===== config.mk =====
export PLATFORM = asap7
export DESIGN_NAME = my_mem_arbiter
export DESIGN_NICKNAME = d
export VERILOG_FILES = /design/src/rtl/my_mem_arb_pkg.sv /design/src/rtl/my_mem_arbiter_rr.sv /design/src/rtl/my_mem_arbiter.sv
export SDC_FILE = /design/constraint.sdc
export NUM_CORES = 1
export LEC_CHECK = 0
export BUFFER_PORTS_ARGS = -buffer_cell BUFx4_ASAP7_75t_R
export CORE_AREA = 0.8 0.8 10 16.9
export CORNER = TC
export CTS_BUF_LIST = BUFx8_ASAP7_75t_R
export DETAILED_ROUTE_END_ITERATION = 16
export DIE_AREA = 0 0 10.8 17.7
export PLACE_DENSITY = 0.68
export SLEW_MARGIN = 20
export SYNTH_ARGS = -nofsm -noshare
export SYNTH_HDL_FRONTEND = slang
export SYNTH_SLANG_ARGS = --single-unit

===== constraint.sdc =====
# times in ps, capacitances in fF
create_clock -name clk -period 547 [get_ports clk]
set_input_delay 82.05 -clock clk [delete_from_list [all_inputs] [get_ports clk]]
set_output_delay 82.05 -clock clk [all_outputs]
set_load 1 [all_outputs]

===== src/rtl/my_mem_arb_pkg.sv =====
// Shared types for the my_mem arbiter: FSM state encoding and the latched command record.
// The command fields are sized for the default my_mem geometry. The top-level width parameters must match it.
package my_mem_arb_pkg;

  localparam int CMD_ADDR_W = 16;
  localparam int CMD_DATA_W = 8;
  localparam int CMD_ID_W   = 2;

  typedef enum logic [2:0] {
    IDLE,
    ISSUE_WR,
    ISSUE_RD,
    WAIT,
    RESP
  } state_t;

  typedef struct packed {
    logic                  write;
    logic [CMD_ADDR_W-1:0] addr;
    logic [CMD_DATA_W-1:0] wdata;
    logic [CMD_ID_W-1:0]   id;
  } mem_cmd_t;

endpackage


===== src/rtl/my_mem_arbiter_rr.sv =====
// Round-robin pick: the first asserted valid at or after ptr, searching circularly.
// Purely combinational. The pointer register lives in the parent.
module rr_arbiter #(
  parameter int NUM_REQ = 4
) (
  input  logic [NUM_REQ-1:0]         valid,
  input  logic [$clog2(NUM_REQ)-1:0] ptr,
  output logic [NUM_REQ-1:0]         grant,
  output logic [$clog2(NUM_REQ)-1:0] grant_idx,
  output logic                       grant_any
);

  localparam int ID_W = $clog2(NUM_REQ);

  logic [ID_W-1:0] cand;

  always_comb begin
    // NOTE: every output gets a default before the search so no latch is inferred.
    grant     = '0;
    grant_idx = '0;
    grant_any = 1'b0;
    cand      = '0;
    // Walk offsets from farthest to nearest so the nearest valid overwrites the rest.
    for (int k = NUM_REQ - 1; k >= 0; k--) begin
      cand = ID_W'((int'(ptr) + k) % NUM_REQ);
      if (valid[cand]) begin
        grant       = '0;
        grant[cand] = 1'b1;
        grant_idx   = cand;
        grant_any   = 1'b1;
      end
    end
  end

endmodule


===== src/rtl/my_mem_arbiter.sv =====
// Shares one my_mem between NUM_REQ clients. It grants round-robin, issues one strobe per command,
// and returns read data tagged with the id of the requester.
module my_mem_arbiter
  import my_mem_arb_pkg::*;
#(
  parameter int NUM_REQ = 4,
  parameter int ADDR_W  = CMD_ADDR_W,
  parameter int DATA_W  = CMD_DATA_W,
  parameter int RD_LAT  = 1
) (
  input  logic                         clk,
  input  logic                         rst_n,
  input  logic [NUM_REQ-1:0]           req_valid,
  input  logic [NUM_REQ-1:0]           req_write,
  input  logic [NUM_REQ*ADDR_W-1:0]    req_addr,
  input  logic [NUM_REQ*DATA_W-1:0]    req_wdata,
  output logic [NUM_REQ-1:0]           req_ready,
  output logic                         rsp_valid,
  output logic [$clog2(NUM_REQ)-1:0]   rsp_id,
  output logic [DATA_W:0]              rsp_data,
  output logic                         mem_write,
  output logic                         mem_read,
  output logic [ADDR_W-1:0]            mem_address,
  output logic [DATA_W-1:0]            mem_data_in,
  input  logic [DATA_W:0]              mem_data_out
);

  localparam int ID_W  = $clog2(NUM_REQ);
  localparam int CNT_W = (RD_LAT > 1) ? $clog2(RD_LAT) : 1;

  state_t           state_q, state_d;
  logic [ID_W-1:0]  ptr_q;
  mem_cmd_t         cmd_q;
  logic [CNT_W-1:0] wait_cnt_q;
  logic [DATA_W:0]  rsp_data_q;
  logic [ID_W-1:0]  rsp_id_q;

  logic [NUM_REQ-1:0] grant;
  logic [ID_W-1:0]    grant_idx;
  logic               grant_any;

  rr_arbiter #(.NUM_REQ(NUM_REQ)) u_rr (
    .valid     (req_valid),
    .ptr       (ptr_q),
    .grant     (grant),
    .grant_idx (grant_idx),
    .grant_any (grant_any)
  );

  // The WAIT state spans RD_LAT cycles. Its last edge is the one that samples mem_data_out.
  wire wait_done = (state_q == WAIT) && (wait_cnt_q == '0);

  always_comb begin
    state_d     = state_q;
    req_ready   = '0;
    mem_write   = 1'b0;
    mem_read    = 1'b0;
    mem_address = '0;
    mem_data_in = '0;
    unique case (state_q)
      IDLE: begin
        if (grant_any) begin
          req_ready = grant;
          state_d   = req_write[grant_idx] ? ISSUE_WR : ISSUE_RD;
        end
      end
      ISSUE_WR: begin
        // The strobes are keyed off the latched command, so they are exclusive by construction.
        mem_write   = cmd_q.write;
        mem_address = cmd_q.addr;
        mem_data_in = cmd_q.wdata;
        state_d     = IDLE;
      end
      ISSUE_RD: begin
        mem_read    = !cmd_q.write;
        mem_address = cmd_q.addr;
        state_d     = WAIT;
      end
      WAIT:    if (wait_done) state_d = RESP;
      RESP:    state_d = IDLE;
      default: state_d = IDLE;
    endcase
  end

  always_ff @(posedge clk or negedge rst_n) begin
    if (!rst_n) begin
      state_q    <= IDLE;
      ptr_q      <= '0;
      cmd_q      <= '0;
      wait_cnt_q <= '0;
      // NOTE: the response registers are reset so rsp_data/rsp_id read 0 until the first read returns.
      rsp_data_q <= '0;
      rsp_id_q   <= '0;
    end else begin
      // NOTE: sequential state uses non-blocking assignments so every register samples pre-edge values.
      state_q <= state_d;
      if (state_q == IDLE && grant_any) begin
        cmd_q.write <= req_write[grant_idx];
        cmd_q.addr  <= req_addr[grant_idx*ADDR_W +: ADDR_W];
        cmd_q.wdata <= req_wdata[grant_idx*DATA_W +: DATA_W];
        cmd_q.id    <= grant_idx;
        ptr_q       <= (grant_idx == ID_W'(NUM_REQ - 1)) ? '0 : grant_idx + 1'b1;
      end
      if (state_q == ISSUE_RD) begin
        wait_cnt_q <= CNT_W'(RD_LAT - 1);
      end else if (state_q == WAIT && wait_cnt_q != '0) begin
        wait_cnt_q <= wait_cnt_q - 1'b1;
      end
      if (wait_done) begin
        rsp_data_q <= mem_data_out;
        rsp_id_q   <= cmd_q.id;
      end
    end
  end

  assign rsp_valid = (state_q == RESP);
  assign rsp_data  = rsp_data_q;
  assign rsp_id    = rsp_id_q;

endmodule

# Yosys cells after proc, flatten, opt, wreduce, memory -nomap -nowiden
# Index checks and enable logic that the tools add are counted.
dict set report totals {
  word_cells 88
  in_bits 115
  register_bits 44
}
dict set report classes {
  eq_ne 7
  bitwise 1
  muxes 43
  n_shift 2
  n_addsub 5
  reduce_logical 12
  magnitude_cmp 9
}
# cell n
set op_table {}
lappend op_table {{$shiftx A64 B7 Y16} 1}
lappend op_table {{$shiftx A32 B6 Y8} 1}
lappend op_table {{$mux W4} 6}
lappend op_table {{$mux W1} 17}
lappend op_table {{$mux W16} 1}
lappend op_table {{$lt A2 B3 Y1 const B} 5}
lappend op_table {{$mux W2} 6}
lappend op_table {{$bmux W1 S2} 5}
lappend op_table {{$pmux W3 S3} 1}
lappend op_table {{$demux W1 S2} 4}
lappend op_table {{$ge A2 B1 Y1 const B} 4}
lappend op_table {{$mux W8} 1}
lappend op_table {{$logic_and A1 B1 Y1} 7}
lappend op_table {{$eq A3 B2 Y1 const B} 2}
lappend op_table {{$mux W3} 2}
lappend op_table {{$add A2 B1 Y2 const B} 2}
lappend op_table {{$add A2 B2 Y2 const B} 2}
lappend op_table {{$ne A2 B2 Y1 const B} 2}
lappend op_table {{$eq A3 B1 Y1 const B} 1}
lappend op_table {{$eq A3 B3 Y1 const B} 1}
lappend op_table {{$logic_not A3 Y1} 1}
lappend op_table {{$eq A2 B2 Y1 const B} 1}
lappend op_table {{$reduce_and A2 Y1} 1}
lappend op_table {{$reduce_bool A2 Y1} 1}
lappend op_table {{other kinds (4)} 4}

# Longest topological paths before layout
dict set report depth {
  word_depth 12
  ltp_mapped 7
  ltp_nobuf 5
}

# By module
# From an unflattened synthesis, not the netlist that was laid out.
dict set report hier_totals {
  hier_cells 397
  hier_area_um2 47.968
}
# mod seq_area_each_um2 cells_each n_inst area_each_um2
set by_module_without_submodules {}
lappend by_module_without_submodules {my_mem_arbiter 16.680 366 1 45.052}
lappend by_module_without_submodules {rr_arbiter 0.000 31 1 2.916}

# Worst setup path after synthesis
# Ideal clock, no wire load.
dict set report synth_path {
  path_kind {input to output}
  from {in req_valid[0]}
  to {out req_ready[3]}
  setup_slack_ps 204.0
  arrival_ps 261.0
  path_buffers 3
  cell_stages 7
  cell_sequence {BUFx4f OR4x1 NAND2x2 BUFx6f BUFx2 OR3x1 INVx1}
}
dict set report synth_between {
  elab_chain_len 8
  word_cells_on_any_way 18
  cone_classes {mux (18)}
}
# item line_no
set synth_rtl {}
lappend synth_rtl {{from (decl)} my_mem_arbiter.sv:13} ;# input logic [NUM_REQ-1:0] req_valid,
lappend synth_rtl {{$bmux W1 S2} my_mem_arbiter_rr.sv:26} ;# if (valid[cand]) begin
lappend synth_rtl {{$mux W1 (implied by the code)} my_mem_arbiter_rr.sv:26}
lappend synth_rtl {{$mux W4 / $mux W1 (equally long branches) (4 in a row)} my_mem_arbiter_rr.sv:26}
lappend synth_rtl {{$mux W4 *} my_mem_arbiter.sv:62} ;# if (grant_any) begin
lappend synth_rtl {{$mux W4 *} my_mem_arbiter.sv:60} ;# unique case (state_q)
lappend synth_rtl {{to (decl)} my_mem_arbiter.sv:17} ;# output logic [NUM_REQ-1:0] req_ready,
# Mark *: on every way between the ends. The rest lies on a longest branch, timed or not. The select of a mux whose other input is x is not followed.

# Worst setup path after layout
dict set report layout_path {
  from {reg ptr_q[1]}
  to {out req_ready[1]}
}
dict set report layout_between {
  elab_chain_len 11
  word_cells_on_any_way 41
  cone_classes {add/sub (3); order compare (8); mux (26); reduce/logical (4)}
}
# item line_no
set layout_rtl {}
lappend layout_rtl {{from (decl)} my_mem_arbiter.sv:32} ;# logic [ID_W-1:0] ptr_q;
lappend layout_rtl {{from (signal assigned)} my_mem_arbiter.sv:102} ;# ptr_q <= (grant_idx == ID_W'(NUM_REQ - 1)) ? '0 : grant_idx + 1'b1;
lappend layout_rtl {{$add A2 B2 Y2} my_mem_arbiter_rr.sv:25} ;# cand = ID_W'((int'(ptr) + k) % NUM_REQ);
lappend layout_rtl {{$lt A2 B3 Y1 (implied by the code) / $ge A2 B1 Y1 (equally long branches)} my_mem_arbiter_rr.sv:28} ;# grant[cand] = 1'b1;
lappend layout_rtl {{$logic_and A1 B1 Y1 (implied by the code)} my_mem_arbiter_rr.sv:28}
lappend layout_rtl {{$mux W1 (implied by the code)} my_mem_arbiter_rr.sv:28}
lappend layout_rtl {{$demux W1 S2} my_mem_arbiter_rr.sv:28}
lappend layout_rtl {{$mux W4 (4 in a row)} my_mem_arbiter_rr.sv:26}
lappend layout_rtl {{$mux W4 *} my_mem_arbiter.sv:62}
lappend layout_rtl {{$mux W4 *} my_mem_arbiter.sv:60}
# Marked as above.

==> summary.md <==
| Metric | Value |
|---|---|
| Pin count of the biggest net entering global routing | 52 |
| Period minus WS final | approximately 450 ps |
| Wire length on M2 | 477 um |
| Worst-path clk slew | 18 ps |
| Root buffer cell | BUFx8 |
| H-tree Lvls | 2 |
| Power per cell area | 11900 mW/mm^2 |
| Num CTS Buffers | 5 |
| Clock Skew | approximately 2.7 ps |
| Async set or reset register ratio after synthesis | 100% |
| Drt total wl | about 1400 um |
| #FFs+latches synth | 44 |
| Netlist cell types | 31 |
| Top cell type's share of synthesized area | about a third |
| Detail Route Antenna Nets | 0 |
| Wire per inst | 2.12 um |
| Post-cts sizing count | 0 |
| CTS tree | built |
| Comb power frac | about two thirds |
| Vias per cell | 6.71 |
| Worst-path fanout max | 27 |
| Final setup vio count | 0 |
| Worst-Skew Late Latency | between 40 and 50 ps |
| Initial DRC Count | 104 |
| IO Pins | 157 |
| Sequential share of the synthesized area | 33.5% |
| First-pass GRT wire length | 2200 um |
| Result of the run | completed |
| Avg Cell Area, Syn | 0.132 um^2 |
| Number of global-route vias before repair | approximately 4.4k |
| # Post-CTS Setup Buffers | 0 |
| Drt first pass iters | 4 |
| Sw Pwr | 0.000321 W |
| Clock Sinks | between 40 and 50 |
| Sw frac | 39.1% |
| Share of total power in the clock network | 8.2% |
| Post-cts hold buffer count | 0 |
| Die width | 10.8 um |
| Worst Tran Pin Value | 196 ps |
| Setup TNS | 0 ps |
| Total track usage | 9.11% |
| Ant diodes | 0 |
| Max cap viols | 0 |
| DR vias | ~4.5k |
| RSZ-0062 raised after global routing | false |
| Share of layout cells above drive strength 1 | 54.8% |
| Final Cycle Share | ~82% |
| Synth Flop Type | DFFASRHQNx1 |
| Fmax | 2240 MHz |
| # DRC | 0 |
| Crit. End Element | output pin |
| Final Net Count | 665 |
| Final Instance Area | roughly 69 um^2 |
| Post-DP HPWL | 1080 um |
| Mapped Cells | 378 |
| Core area | 146 um^2 |
| Slew Limit Fails | 0 |
| CP Data Required Time | about 460 ps |
| Register share of total power | 25.5% |
| Commonest cells post-synth | 100 x OA211x2, 44 x DFFASRHQNx1, 36 x AO21x1 |
| Synth area leader | DFFASRHQNx1 |
| Critical path class | flip-flop to output pin |
| Int Power | around 0.00050 W |
| Area Overhead vs Synth | 38.8% |
| Die Y | roughly 18 um |
| DP Area | between 60 and 70 um^2 |
| Final hold vios | 0 |
| CP arrival | roughly 370 ps |
| Synth area leaders | DFFASRHQNx1 34%, OA211x2 23%, AO21x1 6.3% |
| Rel. slew slack | 38.7% |
| IO buf count | 156 |
| Rows | 59 |
| Initial Utilization | 34.0% |
| LEAKAGE | ~53 nW |
| RD Place Congestion | 0.561 |
| M3 routed WL | between 700 and 800 um |
| Die area | 191 um^2 |
| Cell area after synthesis | between 40 and 50 um^2 |
| YS warnings | 1 |
| WL M4 | 139 um |
| Startpoint Class | flip-flop |
| Maximum vdd drop | approximately 3300 uV |
| Congestion Overflow GR | 0 |
| Hold crit path type | input pin to async pin |
| Max clock buf depth | 2 |
| Most numerous cell in the Yosys netlist | OA211x2 |
==> final timing paths <==
check / startpoint / to / slack [ps] / depth (start not counted)
max: ptr_q[1] / req_ready[1] / 100 / 6
min: rst_n / state_q[1] / 46 / 1
max reg2reg: ptr_q[1] / cmd_q[5] / 187 / 5
min reg2reg: cmd_q[1] / cmd_q[1] / 58 / 1
max in group asynchronous: rst_n / cmd_q[5] / 465 / 1
min in group clk: cmd_q[1] / cmd_q[1] / 58 / 1
==> power groups by stage <==
stage	sequential, W	combinational [W]	clock [W]
after floorplan	0.000202	0.000422	0
after global placement	0.000210	0.000542	0
after detailed placement	0.000212	0.000546	0
after CTS	0.000210	0.000548	0.0000681
after global routing	0.000213	0.000573	0.0000711
final	0.000210	0.000544	0.0000677
==> final cells by class <==
| type | count | area (um^2) |
|---|---|---|
| Clock inverter | 3 | 0.219 |
| Clock buffer | 5 | 0.875 |
| Tap cell | 118 | 3.44 |
| Fill cell | 805 | 77.2 |
| Sequential cell | 44 | 16.7 |
| Tie cell | 44 | 1.92 |
| Inverter | 22 | 1.04 |
| Timing Repair Buffer | 161 | 16.4 |
| Multi-Input combinational cell | 272 | 28.5 |
==> per-stage QoR <==
stage          hold WS [ps]  util (%)  power [W]  worst slack [ps]  std cells
2_1_floorplan          56.9         -   0.000624               204        421
3_5_place_dp           59.6      46.4   0.000758               142        661
3_3_place_gp           59.1      46.4   0.000752               146        661
4_1_cts                52.2      47.2   0.000826              99.6        669
6_report               46.4      47.2   0.000821              99.7        669
5_1_grt                48.2      47.2   0.000857              86.3        669
==> critical path, cell delays in order (launching register included) <==
cell         delay (ps)
DFFASRHQNx1          96
INVx4                17
AOI221x1             17
BUFx3                41
OA21x2               72
AND3x1               41
BUFx4                25
==> cells in the final DEF (no fill, tap or decap), drive strengths merged <==
cell       netlist  layout
OR4              3       3
AO31             4       4
XOR2             1       1
NOR2            27      27
XNOR2            1       1
OAI21            4       4
AOI221           3       3
NAND3            1       1
AO221            1       1
TIEHI            1      44
INV             22      25
AOI21            2       2
BUF             39     166
AO21            36      36
AND2            12      12
DFFASRHQN       44      44
AND3             9       9
OR2              1       1
OA21             6       6
AO22             2       2
OR3             29      29
OA211          100     100
NAND2           30      30
==> logic make-up after synthesis <==
family                 count (synthesis)  synth area share [%]
other                                  1                0.0880
flip-flops                            44                  33.5
AO/OA/AOI/OAI                        158                  36.4
XOR/XNOR                               2                 0.645
AND/OR/NAND/NOR                      112                  20.2
buffers and inverters                 61                  9.12
==> sequential cells by signal (all words and copies together) (netlist names) <==
signal      flops
cmd_q          27
rsp_id          2
wait_cnt_q      1
ptr_q           2
state_q         3
rsp_data        9
==> layer usage <==
metal	global-route usage (%)	vias to the layer above	share of wire, %
M6	0	0	0
M4	2.49	80	9.8
M2	18.6	2409	34
M5	3.87	0	6.1
M7	0	-	0
M1	-	1688	-
M3	19.4	310	50
No activity file was read; power rests on OpenSTA's default activity.
